`config.mk`:
```
export PLATFORM = ihp-sg13g2
export DESIGN_NAME = unified_mem_arbiter_flat
export DESIGN_NICKNAME = d
export VERILOG_FILES = /design/src/rtl/unified_mem_arbiter_pkg.sv /design/src/rtl/unified_mem_arbiter_if.sv /design/src/rtl/unified_mem_arbiter.sv /design/src/flat_wrapper.sv
export SDC_FILE = /design/constraint.sdc
export NUM_CORES = 1
export LEC_CHECK = 0
export BUFFER_PORTS_ARGS = -buffer_cell sg13g2_buf_2
export CORE_UTILIZATION = 38
export CTS_CLUSTER_DIAMETER = 200
export CTS_CLUSTER_SIZE = 7
export DETAILED_ROUTE_END_ITERATION = 8
export GPL_TIMING_DRIVEN = 0
export PLACE_DENSITY = 0.79
export SYNTH_ARGS = -nofsm -noshare
export SYNTH_HDL_FRONTEND = slang
export SYNTH_SLANG_ARGS = --single-unit
```
`constraint.sdc`:
```
create_clock -name clk -period 1.2 [get_ports clk]
set_clock_uncertainty 0.1 [all_clocks]
set_input_delay 0.3 -clock clk [delete_from_list [all_inputs] [get_ports clk]]
set_output_delay 0.3 -clock clk [all_outputs]
set_load 0.005 [all_outputs]
```
`src/rtl/unified_mem_arbiter_pkg.sv`:
```
// Shared types and defaults for the unified instruction/data memory arbiter.
// Widths here are the default configuration; the arbiter itself is parameterized.
package unified_mem_pkg;

  localparam int UM_ADDR_W = 13;
  localparam int UM_DATA_W = 32;
  localparam int UM_BE_W   = UM_DATA_W / 8;

  typedef enum logic [1:0] {
    OWN_NONE = 2'd0,
    OWN_IF   = 2'd1,
    OWN_LS   = 2'd2
  } owner_e;

  typedef struct packed {
    logic [UM_ADDR_W-1:0] addr;
    logic                 we;
    logic [UM_BE_W-1:0]   be;
    logic [UM_DATA_W-1:0] wdata;
  } mem_req_t;

endpackage

```
`src/rtl/unified_mem_arbiter_if.sv`:
```
// Fetch, load/store and block-memory port bundle seen by the arbiter.
// slave = arbiter view; master = requesters + memory view.
interface unified_mem_arbiter_if #(
  parameter int ADDR_W = unified_mem_pkg::UM_ADDR_W,
  parameter int DATA_W = unified_mem_pkg::UM_DATA_W
);
  localparam int BE_W = DATA_W / 8;

  logic              if_req;
  logic [ADDR_W-1:0] if_addr;
  logic              if_gnt;
  logic              if_rvalid;
  logic [DATA_W-1:0] if_rdata;

  logic              ls_req;
  logic              ls_we;
  logic [BE_W-1:0]   ls_be;
  logic [ADDR_W-1:0] ls_addr;
  logic [DATA_W-1:0] ls_wdata;
  logic              ls_gnt;
  logic              ls_rvalid;
  logic [DATA_W-1:0] ls_rdata;

  logic              mem_en;
  logic [BE_W-1:0]   mem_we;
  logic [ADDR_W-1:0] mem_addr;
  logic [DATA_W-1:0] mem_wdata;
  logic [DATA_W-1:0] mem_rdata;

  modport slave (
    input  if_req, if_addr, ls_req, ls_we, ls_be, ls_addr, ls_wdata, mem_rdata,
    output if_gnt, if_rvalid, if_rdata, ls_gnt, ls_rvalid, ls_rdata,
           mem_en, mem_we, mem_addr, mem_wdata
  );

  modport master (
    output if_req, if_addr, ls_req, ls_we, ls_be, ls_addr, ls_wdata, mem_rdata,
    input  if_gnt, if_rvalid, if_rdata, ls_gnt, ls_rvalid, ls_rdata,
           mem_en, mem_we, mem_addr, mem_wdata
  );

endinterface

```
`src/rtl/unified_mem_arbiter.sv`:
```
// Single-port block-RAM arbiter: load/store priority with a bounded streak so
// fetch cannot starve; read data routed to the owner one cycle after grant.
module unified_mem_arbiter
  import unified_mem_pkg::*;
#(
  parameter int ADDR_W        = UM_ADDR_W,
  parameter int DATA_W        = UM_DATA_W,
  parameter int MAX_LS_STREAK = 4
) (
  input  logic                  clk,
  input  logic                  rst,
  unified_mem_arbiter_if.slave  bus
);

  localparam int SW = (MAX_LS_STREAK < 1) ? 1 : $clog2(MAX_LS_STREAK + 1);
  localparam logic [SW-1:0] STREAK_MAX = SW'(MAX_LS_STREAK);

  logic [SW-1:0]     streak;
  owner_e            owner;
  logic [DATA_W-1:0] if_hold, ls_hold;
  logic [ADDR_W-1:0] addr_q;
  logic [DATA_W-1:0] wdata_q;

  logic              streak_full, pick_ls, grant_ls, grant_if;
  logic              if_rvalid, ls_rvalid;
  logic [ADDR_W-1:0] addr_c;

  // Grants are masked while reset is held so nothing reaches the RAM.
  always_comb begin
    streak_full = (streak == STREAK_MAX);
    pick_ls     = bus.ls_req && !(bus.if_req && streak_full);
    grant_ls    = rst && pick_ls;
    grant_if    = rst && bus.if_req && !pick_ls;
    addr_c      = addr_q;
    if (grant_ls)      addr_c = bus.ls_addr;
    else if (grant_if) addr_c = bus.if_addr;
  end

  assign bus.if_gnt    = grant_if;
  assign bus.ls_gnt    = grant_ls;
  assign bus.mem_en    = grant_if || grant_ls;
  assign bus.mem_we    = (grant_ls && bus.ls_we) ? bus.ls_be : '0;
  assign bus.mem_addr  = addr_c;
  assign bus.mem_wdata = grant_ls ? bus.ls_wdata : wdata_q;

  assign if_rvalid     = (owner == OWN_IF);
  assign ls_rvalid     = (owner == OWN_LS);
  assign bus.if_rvalid = if_rvalid;
  assign bus.ls_rvalid = ls_rvalid;
  assign bus.if_rdata  = if_rvalid ? bus.mem_rdata : if_hold;
  assign bus.ls_rdata  = ls_rvalid ? bus.mem_rdata : ls_hold;

  always_ff @(posedge clk or negedge rst) begin
    if (!rst) begin
      streak  <= '0;
      owner   <= OWN_NONE;
      if_hold <= '0;
      ls_hold <= '0;
      addr_q  <= '0;
      wdata_q <= '0;
    end else begin
      // Streak only matters while fetch is actually waiting.
      if (!bus.if_req || grant_if)
        streak <= '0;
      else if (grant_ls && !streak_full)
        streak <= streak + SW'(1);

      if (grant_ls && !bus.ls_we) owner <= OWN_LS;
      else if (grant_if)          owner <= OWN_IF;
      else                        owner <= OWN_NONE;

      addr_q <= addr_c;
      if (grant_ls) wdata_q <= bus.ls_wdata;

      if (if_rvalid) if_hold <= bus.mem_rdata;
      if (ls_rvalid) ls_hold <= bus.mem_rdata;
    end
  end

endmodule

```
`src/flat_wrapper.sv`:
```
// flat-port wrapper written by rule: the top's interface ports become plain ports
module unified_mem_arbiter_flat import unified_mem_pkg::*;
#(
  parameter int ADDR_W        = UM_ADDR_W,
  parameter int DATA_W        = UM_DATA_W,
  parameter int MAX_LS_STREAK = 4
)
  (clk, rst, bus_if_req, bus_if_addr, bus_ls_req, bus_ls_we, bus_ls_be, bus_ls_addr, bus_ls_wdata, bus_mem_rdata, bus_if_gnt, bus_if_rvalid, bus_if_rdata, bus_ls_gnt, bus_ls_rvalid, bus_ls_rdata, bus_mem_en, bus_mem_we, bus_mem_addr, bus_mem_wdata);
  unified_mem_arbiter_if #(.ADDR_W(ADDR_W), .DATA_W(DATA_W)) bus_i ();
  input  logic clk;
  input  logic rst;
  input wire logic [$bits(bus_i.if_req)-1:0] bus_if_req;
  input wire logic [$bits(bus_i.if_addr)-1:0] bus_if_addr;
  input wire logic [$bits(bus_i.ls_req)-1:0] bus_ls_req;
  input wire logic [$bits(bus_i.ls_we)-1:0] bus_ls_we;
  input wire logic [$bits(bus_i.ls_be)-1:0] bus_ls_be;
  input wire logic [$bits(bus_i.ls_addr)-1:0] bus_ls_addr;
  input wire logic [$bits(bus_i.ls_wdata)-1:0] bus_ls_wdata;
  input wire logic [$bits(bus_i.mem_rdata)-1:0] bus_mem_rdata;
  output wire logic [$bits(bus_i.if_gnt)-1:0] bus_if_gnt;
  output wire logic [$bits(bus_i.if_rvalid)-1:0] bus_if_rvalid;
  output wire logic [$bits(bus_i.if_rdata)-1:0] bus_if_rdata;
  output wire logic [$bits(bus_i.ls_gnt)-1:0] bus_ls_gnt;
  output wire logic [$bits(bus_i.ls_rvalid)-1:0] bus_ls_rvalid;
  output wire logic [$bits(bus_i.ls_rdata)-1:0] bus_ls_rdata;
  output wire logic [$bits(bus_i.mem_en)-1:0] bus_mem_en;
  output wire logic [$bits(bus_i.mem_we)-1:0] bus_mem_we;
  output wire logic [$bits(bus_i.mem_addr)-1:0] bus_mem_addr;
  output wire logic [$bits(bus_i.mem_wdata)-1:0] bus_mem_wdata;
  assign bus_i.if_req = bus_if_req;
  assign bus_i.if_addr = bus_if_addr;
  assign bus_i.ls_req = bus_ls_req;
  assign bus_i.ls_we = bus_ls_we;
  assign bus_i.ls_be = bus_ls_be;
  assign bus_i.ls_addr = bus_ls_addr;
  assign bus_i.ls_wdata = bus_ls_wdata;
  assign bus_i.mem_rdata = bus_mem_rdata;
  assign bus_if_gnt = bus_i.if_gnt;
  assign bus_if_rvalid = bus_i.if_rvalid;
  assign bus_if_rdata = bus_i.if_rdata;
  assign bus_ls_gnt = bus_i.ls_gnt;
  assign bus_ls_rvalid = bus_i.ls_rvalid;
  assign bus_ls_rdata = bus_i.ls_rdata;
  assign bus_mem_en = bus_i.mem_en;
  assign bus_mem_we = bus_i.mem_we;
  assign bus_mem_addr = bus_i.mem_addr;
  assign bus_mem_wdata = bus_i.mem_wdata;
  unified_mem_arbiter #(.ADDR_W(ADDR_W), .DATA_W(DATA_W), .MAX_LS_STREAK(MAX_LS_STREAK)) u_core (.clk(clk), .rst(rst), .bus(bus_i));
endmodule
```
* After elaboration in Yosys (flattened, before gate mapping) *
Cells that the tools add are included.

storage, ports and cells
  register bits after elaboration = 114
  bits in latches = 0
  memory bits (writable) = 0
  memory bits (read-only) = 0
  bits of input ports = 99
  output and inout bits = 118
  logic and storage cells = 36
  memories = 0

operators by class
  $add $sub $neg = 1
  multiply operators = 0
  div/mod/pow operators = 0
  magnitude comparators = 0
  equality and inequality tests = 3
  shift-type cells = 0
  mux-type cells = 10
  bitwise gates (word level) = 0
  reduce and logical (&&, ||, !) cells = 16

operators with widths
  cell                   count
  $mux W32               3
  $mux W13               2
  $logic_and A1 B1 Y1    8
  $mux W3                2
  $logic_not A1 Y1       5
  $mux W4                1
  $add A3 B1 Y3 const B  1
  $eq A3 B3 Y1 const B   1
  $eq A2 B1 Y1 const B   1
  $eq A2 B2 Y1 const B   1
  $logic_or A1 B1 Y1     2
  $mux W2                1
  $reduce_bool A2 Y1     1
  $mux W1                1

* Longest topological paths before layout *
Gate-level depths: netlist (run 1).

  depth in word-level cells = 8
  mapped depth = 6
  depth with buffers taken out = 4

* Worst setup path before layout (run 1) *
Ideal clock, no wire load.

  path type = input to output
  start = input bus_if_req
  end = output bus_mem_wdata[10]
  arrival time = 0.907 ns
  required time = 0.800 ns
  path slack = -0.107 ns
  stages = 5
  path buffers = 2
  cell sequence = nor2b_1 > a21oi_1 > buf_1 > buf_2 > mux2_1

on the way
  cells in the longest elaborated chain, start to end = 5

ends and longest elaborated chain
  what                 line                       source
  start: declaration   flat_wrapper.sv:12         input wire logic [$bits(bus_i.if_req)-1:0] bus_if_req;
  $logic_and A1 B1 Y1  unified_mem_arbiter.sv:31  pick_ls = bus.ls_req && !(bus.if_req && streak_full);
  $logic_not A1 Y1     unified_mem_arbiter.sv:31
  $logic_and A1 B1 Y1  unified_mem_arbiter.sv:31
  $logic_and A1 B1 Y1  unified_mem_arbiter.sv:32  grant_ls = rst && pick_ls;
  $mux W32             unified_mem_arbiter.sv:44  assign bus.mem_wdata = grant_ls ? bus.ls_wdata : wdata_q;
  end: declaration     flat_wrapper.sv:29         output wire logic [$bits(bus_i.mem_wdata)-1:0] bus_mem_wdata;

Every way passes these cells.

* Worst setup path in the final report (run 1) *
  start = register u_core.streak[2]
  end = output bus_mem_addr[11]

on the way
  cells in the longest elaborated chain, start to end = 8
  elaborated cells between the ends (all ways) = 9
  classes of those cells = eq/ne (1); mux (2); reduce/logical (6)

ends and longest elaborated chain
  what                      line                       source
  start: declaration        unified_mem_arbiter.sv:18  logic [SW-1:0] streak;
  start signal: assignment  unified_mem_arbiter.sv:66  streak <= streak + SW'(1);
  $eq A3 B3 Y1 *            unified_mem_arbiter.sv:30  streak_full = (streak == STREAK_MAX);
  $logic_and A1 B1 Y1 *     unified_mem_arbiter.sv:31
  $logic_not A1 Y1 *        unified_mem_arbiter.sv:31
  $logic_and A1 B1 Y1 *     unified_mem_arbiter.sv:31
  $logic_not A1 Y1          unified_mem_arbiter.sv:33  grant_if = rst && bus.if_req && !pick_ls;
  $logic_and A1 B1 Y1       unified_mem_arbiter.sv:33
  $mux W13                  unified_mem_arbiter.sv:36  else if (grant_if) addr_c = bus.if_addr;
  $mux W13 *                unified_mem_arbiter.sv:35  if (grant_ls) addr_c = bus.ls_addr;
  end: declaration          flat_wrapper.sv:28         output wire logic [$bits(bus_i.mem_addr)-1:0] bus_mem_addr;

Mark *: on every way between the ends. The rest lies on a longest branch, timed or not.

==> results of run 1 <==
## logic make-up (layout without fill, tap and decap cells)
family	after synthesis	count (layout)
multiplexers	96	96
buffers and inverters	36	504
AND/OR/NAND/NOR	36	36
AO/OA/AOI/OAI	33	33
flip-flops	114	114
## metrics by stage
stage	power [W]	setup slack [ns]	std cells
3_3_place_gp	0.00756	-1.71	531
2_1_floorplan	0.00672	-0.0268	315
3_5_place_dp	0.00763	-1.56	568
5_1_grt	0.0142	-0.699	783
4_1_cts	0.0135	-0.508	743
6_report	0.0138	-0.621	783
## per-layer routing
layer,GRT usage [%],up-vias,wire length [um]
Metal1,-,2125,-
Metal2,25.6,2085,14500
Metal4,0,0,535
Metal5,0,-,0
Metal3,13.8,92,10200
## cells in the mapped netlist (all sizes together)
cell type and count:
nor3 1, nand3b 1, inv 18, nand2 2
a21oi 3, nor2 14, dfrbpq 114, nand4 1
and2 6, nand3 1, o21ai 3, buf 18
a22oi 1, nand2b 4, nor2b 6, a21o 13
mux2 96, a221oi 13
## cells in the final DEF (no fill, tap or decap), drive strengths merged
master	Yosys	routed
nor2b	6	6
a221oi	13	13
a21oi	3	3
inv	18	32
nor2	14	14
nand3	1	1
a21o	13	13
mux2	96	96
a22oi	1	1
dlygate4sd3	0	1
buf	18	471
nand4	1	1
nor3	1	1
nand3b	1	1
o21ai	3	3
nand2	2	2
dfrbpq	114	114
nand2b	4	4
and2	6	6
## state kept, by name, summed over array words and instances, names as in the netlist
signal,count
u_core.streak,3
u_core.wdata_q,32
u_core.ls_hold,32
u_core.if_hold,32
u_core.owner,2
u_core.addr_q,13
## repair_timing
item | CTS | global route
gates resized for setup | 109 | 35
endpoints found under the hold margin | 1 | 0
setup endpoints to repair | 218 | 123
hold buffers | 1 | 0
pin swaps | 4 | 6
setup buffers | 122 | 57
## where the power goes
part	total [W]	switching, W	internal [W]
clock	0.00560	0.00161	0.00399
sequential	0.00610	0.000142	0.00595
combinational	0.00210	0.000862	0.00123
## worst max path at each step
| stage | start | to | slack, ns | cells past startpoint |
|---|---|---|---|---|
| finish | u_core.streak[2] | bus_mem_addr[11] | -0.62 | 9 |
| global route | u_core.streak[2] | bus_mem_addr[11] | -0.70 | 9 |
| CTS | u_core.streak[2] | bus_mem_addr[11] | -0.51 | 8 |
| detailed placement | rst | bus_mem_wdata[0] | -1.56 | 13 |
| global placement | rst | bus_mem_addr[8] | -1.71 | 7 |
| floorplan | u_core.streak[1] | bus_mem_addr[10] | -0.03 | 5 |
## cell type report
class / count / area, sq um
buffer: 14 / 468
clock buffer: 50 / 1510
clock inverter: 14 / 76.2
fill: 866 / 6640
inverter: 18 / 112
multi-input combinational: 165 / 2510
sequential: 114 / 5590
timing repair buffer: 408 / 4260
==> impl_metrics.csv, run 1 <==
group,metric,value,unit
synth,syn_area,0.00833,sq mm
worst_setup_path,crit_fanout,8,
cts,insertion_delay,0.36,ns
routing,drcViolationCount,0,
layout,fin_area,0.0145,sq mm
cts,htreeDepth,5,
synth,syn-num-nets,414,
grt,grt_pass1_wl,35400,um
timing,drv_fanout,1,
timing,final-setup-viol-count,126,
worst_setup_path,crit_buf_inv,5,
synth,synth_compound_area_share,5.03,%
grt,grt_max_degree,17,
placed_design,io_buffers,216,
pwr,vdd_drop_max,13200,uV
grt,grt.total_usage,9.51,%
floorplan,die_h,183,um
grt,antenna_found_initial,0,
status,outcome,"finished, violations left",
worst_setup_path,worstPathRequired,0.80,ns
timing,setup_slack,-0.621,ns
pwr,p_per_area,949,mW/mm^2
worst_setup_path,cpPeakStageDelay,0.20,ns
layout,n_antenna_cell,0,
timing,max_freq,0.549,GHz
placed_design,place_area,0.0107,sq mm
floorplan,die_x,183,um
worst_setup_path,path_cells,"buf_2 -> nand2b_2 -> o21ai_1 -> buf_2 -> buf_8 -> a221oi_1 -> a21o_1 -> buf_1 -> buf_2",
worst_setup_path,cpMostUsedCell,"buf_2",
routing,vias,4302,
routing,detail-route-antenna-nets,0,
worst_hold_path,hold_class,"in -> async",
layout,post-route-util,68.6,%
synth,synth_area_leader_cell,"dfrbpq_1",
layout,drive_above_1_share,43.6,%
grt,grt_overflow,0,
floorplan,taps,0,
routing,dr.pass1.iters,4,
synth,synth_seq_cells,114,
synth,synthTopCellsByArea,"dfrbpq_1 67%, mux2_1 21%, a221oi_1 2.3%, a21o_1 2.0%, nor2_1 1.2%",
run,maxCapViolCount,0,
worst_setup_path,worstPathArrival,1.42,ns
timing,slew_violations,0,
pwr,p_leak,589,nW
worst_setup_path,cp-end-kind,"primary output",
layout,final_nets,869,
floorplan,ios,217,
synth,yosys.area_share.simple,3.74,%
timing,whs,0.0106,ns
cts,cts-root-buf,"buf_8",
timing,post-route-min-period,1.82,ns
routing,vias_per_cell,5.49,
worst_setup_path,r2r_end,"u_core.addr_q[11]",
cts,numCtsBuffers,49,
worst_setup_path,cp-start-kind,"flop",
placed_design,place_congestion,0.603,
placed_design,place_hpwl,16200,um
timing,rsz0062_at_grt,"true",
cts,clockBufferDepth,3,
cts,clk_pin_slew,0.02,ns
timing,totalNegativeSetupSlack,-48.81,ns
cts,cts_sinks,114,
routing,wl_per_cell,32.2,um
worst_setup_path,reg2reg_from,"u_core.streak[2]",
routing,drt-initial-drc-count,224,
worst_setup_path,crit_type,"reg -> out",
synth,ys_warn_count,1,
timing,slew_headroom,90.5,%
synth,synth.mux.area_fraction,20.9,%
worst_setup_path,cpMaxStageDelayCell,"dfrbpq_2",
cts,cts_tree,"built",
timing,hold_viol_final,0,
floorplan,rows,38,
floorplan,coreArea,0.0212,sq mm
synth,yosys.area_share.xor_xnor,0,%
synth,synth_top_area_share,67.0,%
synth,yosysSeqAreaShare,67.0,%
floorplan,dieArea,0.0335,sq mm
synth,syn_area_per_cell,26.5,sq um
synth,synth_comb_area_leader,"multiplexers",
worst_setup_path,crit_family,"buffers and inverters",
layout,syn2layout_area_growth,74.3,%
timing,layout_worst_path_cycle_share,152,%
status,failed_checks,"fanout limit, setup timing",
floorplan,start_util,39.4,%
timing,worst_pin_slew,0.239,ns
synth,synthCells,315,
routing,wl,25200,um
worst_setup_path,rrSetupSlack,-0.54,ns
grt,first_global_vias,4460,
worst_setup_path,r2r_cells,16,
synth,synth_cell_types,22,
(Power assumes the default switching activity.)
==> inputs of run 2 (changes only) <==
PLACE_DENSITY = 0.76   (was 0.79)
clock period = 2.1 ns   (was 1.2 ns; I/O delays follow)
==> impl_metrics.csv, run 2 (synthesis gave the netlist of run 1 again) <==
group,metric,value,unit
status,outcome,"finished, violations left",
status,failed_checks,"fanout limit",
layout,top_regs,"u_core.if_hold (32), u_core.ls_hold (32), u_core.wdata_q (32)",
floorplan,ios,217,
routing,wl,21000,um
timing,hold_viol_final,0,
timing,setup_slack,0.0699,ns
placed_design,io_buffers,216,
layout,nFillCells,1019,
placed_design,place_congestion,0.600,
timing,final-setup-viol-count,0,
cts,numCtsBuffers,49,
floorplan,die_x,183,um
pwr,seqPwrFrac,45.9,%
layout,syn2layout_area_growth,53.7,%
cts,insertion_delay,0.36,ns
cts,cts_sinks,114,
worst_setup_path,worstPathRequired,1.47,ns
pwr,share_comb_of_total_power,12.1,%
pwr,swShare,17.9,%
worst_setup_path,r2r_end,"u_core.addr_q[1]",
floorplan,start_util,39.4,%
pwr,p_per_area,590,mW/mm^2
grt,grt.total_usage,8.31,%
routing,wl_per_cell,32.4,um
timing,max_freq,0.493,GHz
cts,clk_pin_slew,0.02,ns
pwr,internal_power,0.00621,W
routing,drcViolationCount,0,
cts,cts_tree,"built",
layout,n_antenna_cell,0,
worst_setup_path,rrSetupSlack,0.90,ns
pwr,p_clk_share,42.0,%
worst_setup_path,worstPathArrival,1.41,ns
grt,grt_max_degree,17,
layout,mostFrequentLayoutCell,"buf_2",
routing,vias,3606,
layout,regArea,0.00558,sq mm
floorplan,rows,38,
placed_design,place_hpwl,16200,um
worst_setup_path,crit_type,"in -> out",
floorplan,coreArea,0.0212,sq mm
pwr,fin_total_pwr,0.00756,W
pwr,vdd_drop_max,9940,uV
worst_setup_path,cp-start-kind,"input pin",
timing,slew_violations,0,
worst_setup_path,reg2reg_from,"u_core.streak[2]",
timing,worst_pin_slew,0.239,ns
pwr,p_leak,654,nW
cts,cts-root-buf,"buf_8",
timing,post-route-min-period,2.03,ns
run,maxCapViolCount,0,
worst_hold_path,hold_end,"u_core.owner[1]",
routing,drt-initial-drc-count,186,
layout,drive_above_1_share,47.1,%
worst_setup_path,cp-end-kind,"primary output",
worst_setup_path,r2r_cells,8,
pwr,switchingPower,0.00135,W
layout,final_nets,733,
cts,ctsHoldBuffers,0,
floorplan,taps,0,
grt,antenna_found_initial,0,
cts,htreeDepth,5,
placed_design,pre_cts_slack,-1.23,ns
timing,slew_headroom,90.5,%
layout,multi_input_area,0.00249,sq mm
timing,drv_fanout,1,
worst_setup_path,crit_fanout,8,
worst_hold_path,hold_class,"in -> reg",
routing,detail-route-antenna-nets,0,
floorplan,dieArea,0.0335,sq mm
worst_hold_path,min_from,"bus_ls_we",
grt,first_global_vias,4035,
grt,grt_overflow,0,
floorplan,die_h,183,um
routing,vias_per_cell,5.58,
cts,clockBufferDepth,3,
grt,grt_pass1_wl,31000,um
layout,most-common-layout-cells,"227 x buf_2, 114 x dfrbpq_1, 96 x mux2_1",
routing,dr.pass1.iters,4,
timing,rsz0062_at_grt,"true",
worst_hold_path,whs_path_depth,2,
timing,layout_worst_path_cycle_share,96.7,%
run 2: cell types whose count changed in the layout (fill, tap and decap cells not counted), moves of 2 or more:
| cell | change |
|---|---|
| inv_1 | +2 |
| buf_16 | -9 |
| dfrbpq_1 | +3 |
| buf_4 | +2 |
| dfrbpq_2 | -3 |
| buf_8 | -21 |
| buf_1 | -108 |
run 2: metrics by stage:
stage	TNS (ns)	util (%)	instance area (sq um)	instances	hold WS, ns
global route	-0.00284	60.5	12800	646	0.208
finish	0	60.5	12800	646	0.207
global placement	-118.72	48.6	10300	531	0.210
CTS	-0.00740	59.8	12700	637	0.189
floorplan	0	-	8330	315	0.210
detailed placement	-86.64	49.9	10600	568	0.211
run 2: power groups by stage:
stage / Sequential (W) / Clock [W] / Combinational (W)
after floorplan: 0.00347 / 0 / 0.000356
final: 0.00347 / 0.00317 / 0.000915
after global routing: 0.00349 / 0.00332 / 0.000993
after detailed placement: 0.00349 / 0 / 0.000850
after CTS: 0.00347 / 0.00319 / 0.000916
after global placement: 0.00349 / 0 / 0.000816
run 2: per-layer routing:
| metal | global-route usage, % | up-vias | wire length, um |
|---|---|---|---|
| Metal4 | 0 | 0 | 225 |
| Metal3 | 13.6 | 39 | 9730 |
| Metal5 | 0 | - | 0 |
| Metal2 | 20.3 | 1715 | 11000 |
| Metal1 | - | 1852 | - |
run 2: worst max path at each step:
stage                    startpoint                 to  slack (ns)
detailed placement              rst   bus_mem_wdata[2]       -1.23
CTS                             rst  bus_mem_wdata[15]      -0.003
floorplan                bus_if_req  bus_mem_wdata[10]        0.34
finish                          rst   bus_mem_wdata[8]        0.07
global route        u_core.owner[0]    bus_ls_rdata[5]      -0.002
global placement                rst  bus_mem_wdata[31]       -1.30
run 2: cell type report:
| class | instances | share of cell area (%) |
|---|---|---|
| clock buffers | 49 | 11.7 |
| inverters | 18 | 0.765 |
| clock inverters | 14 | 0.595 |
| plain buffers | 17 | 2.73 |
| repair buffers | 269 | 21.1 |
| flip-flops and latches | 114 | 43.6 |
| multi-input cells | 165 | 19.4 |
run 2: worst max-delay path, cell delays in order:
cell and delay [ns]:
buf_16 0.06, buf_16 0.06, buf_16 0.06, nand2_2 0.05, a21oi_2 0.09, buf_8 0.13, buf_16 0.09, buf_1 0.08
mux2_1 0.17, buf_2 0.08
run 2: what timing repair did:
action,4_1_cts,5_1_grt
pin swaps,6,1
gates resized for setup,66,9
setup buffers,8,11
endpoints found under the setup margin,144,63
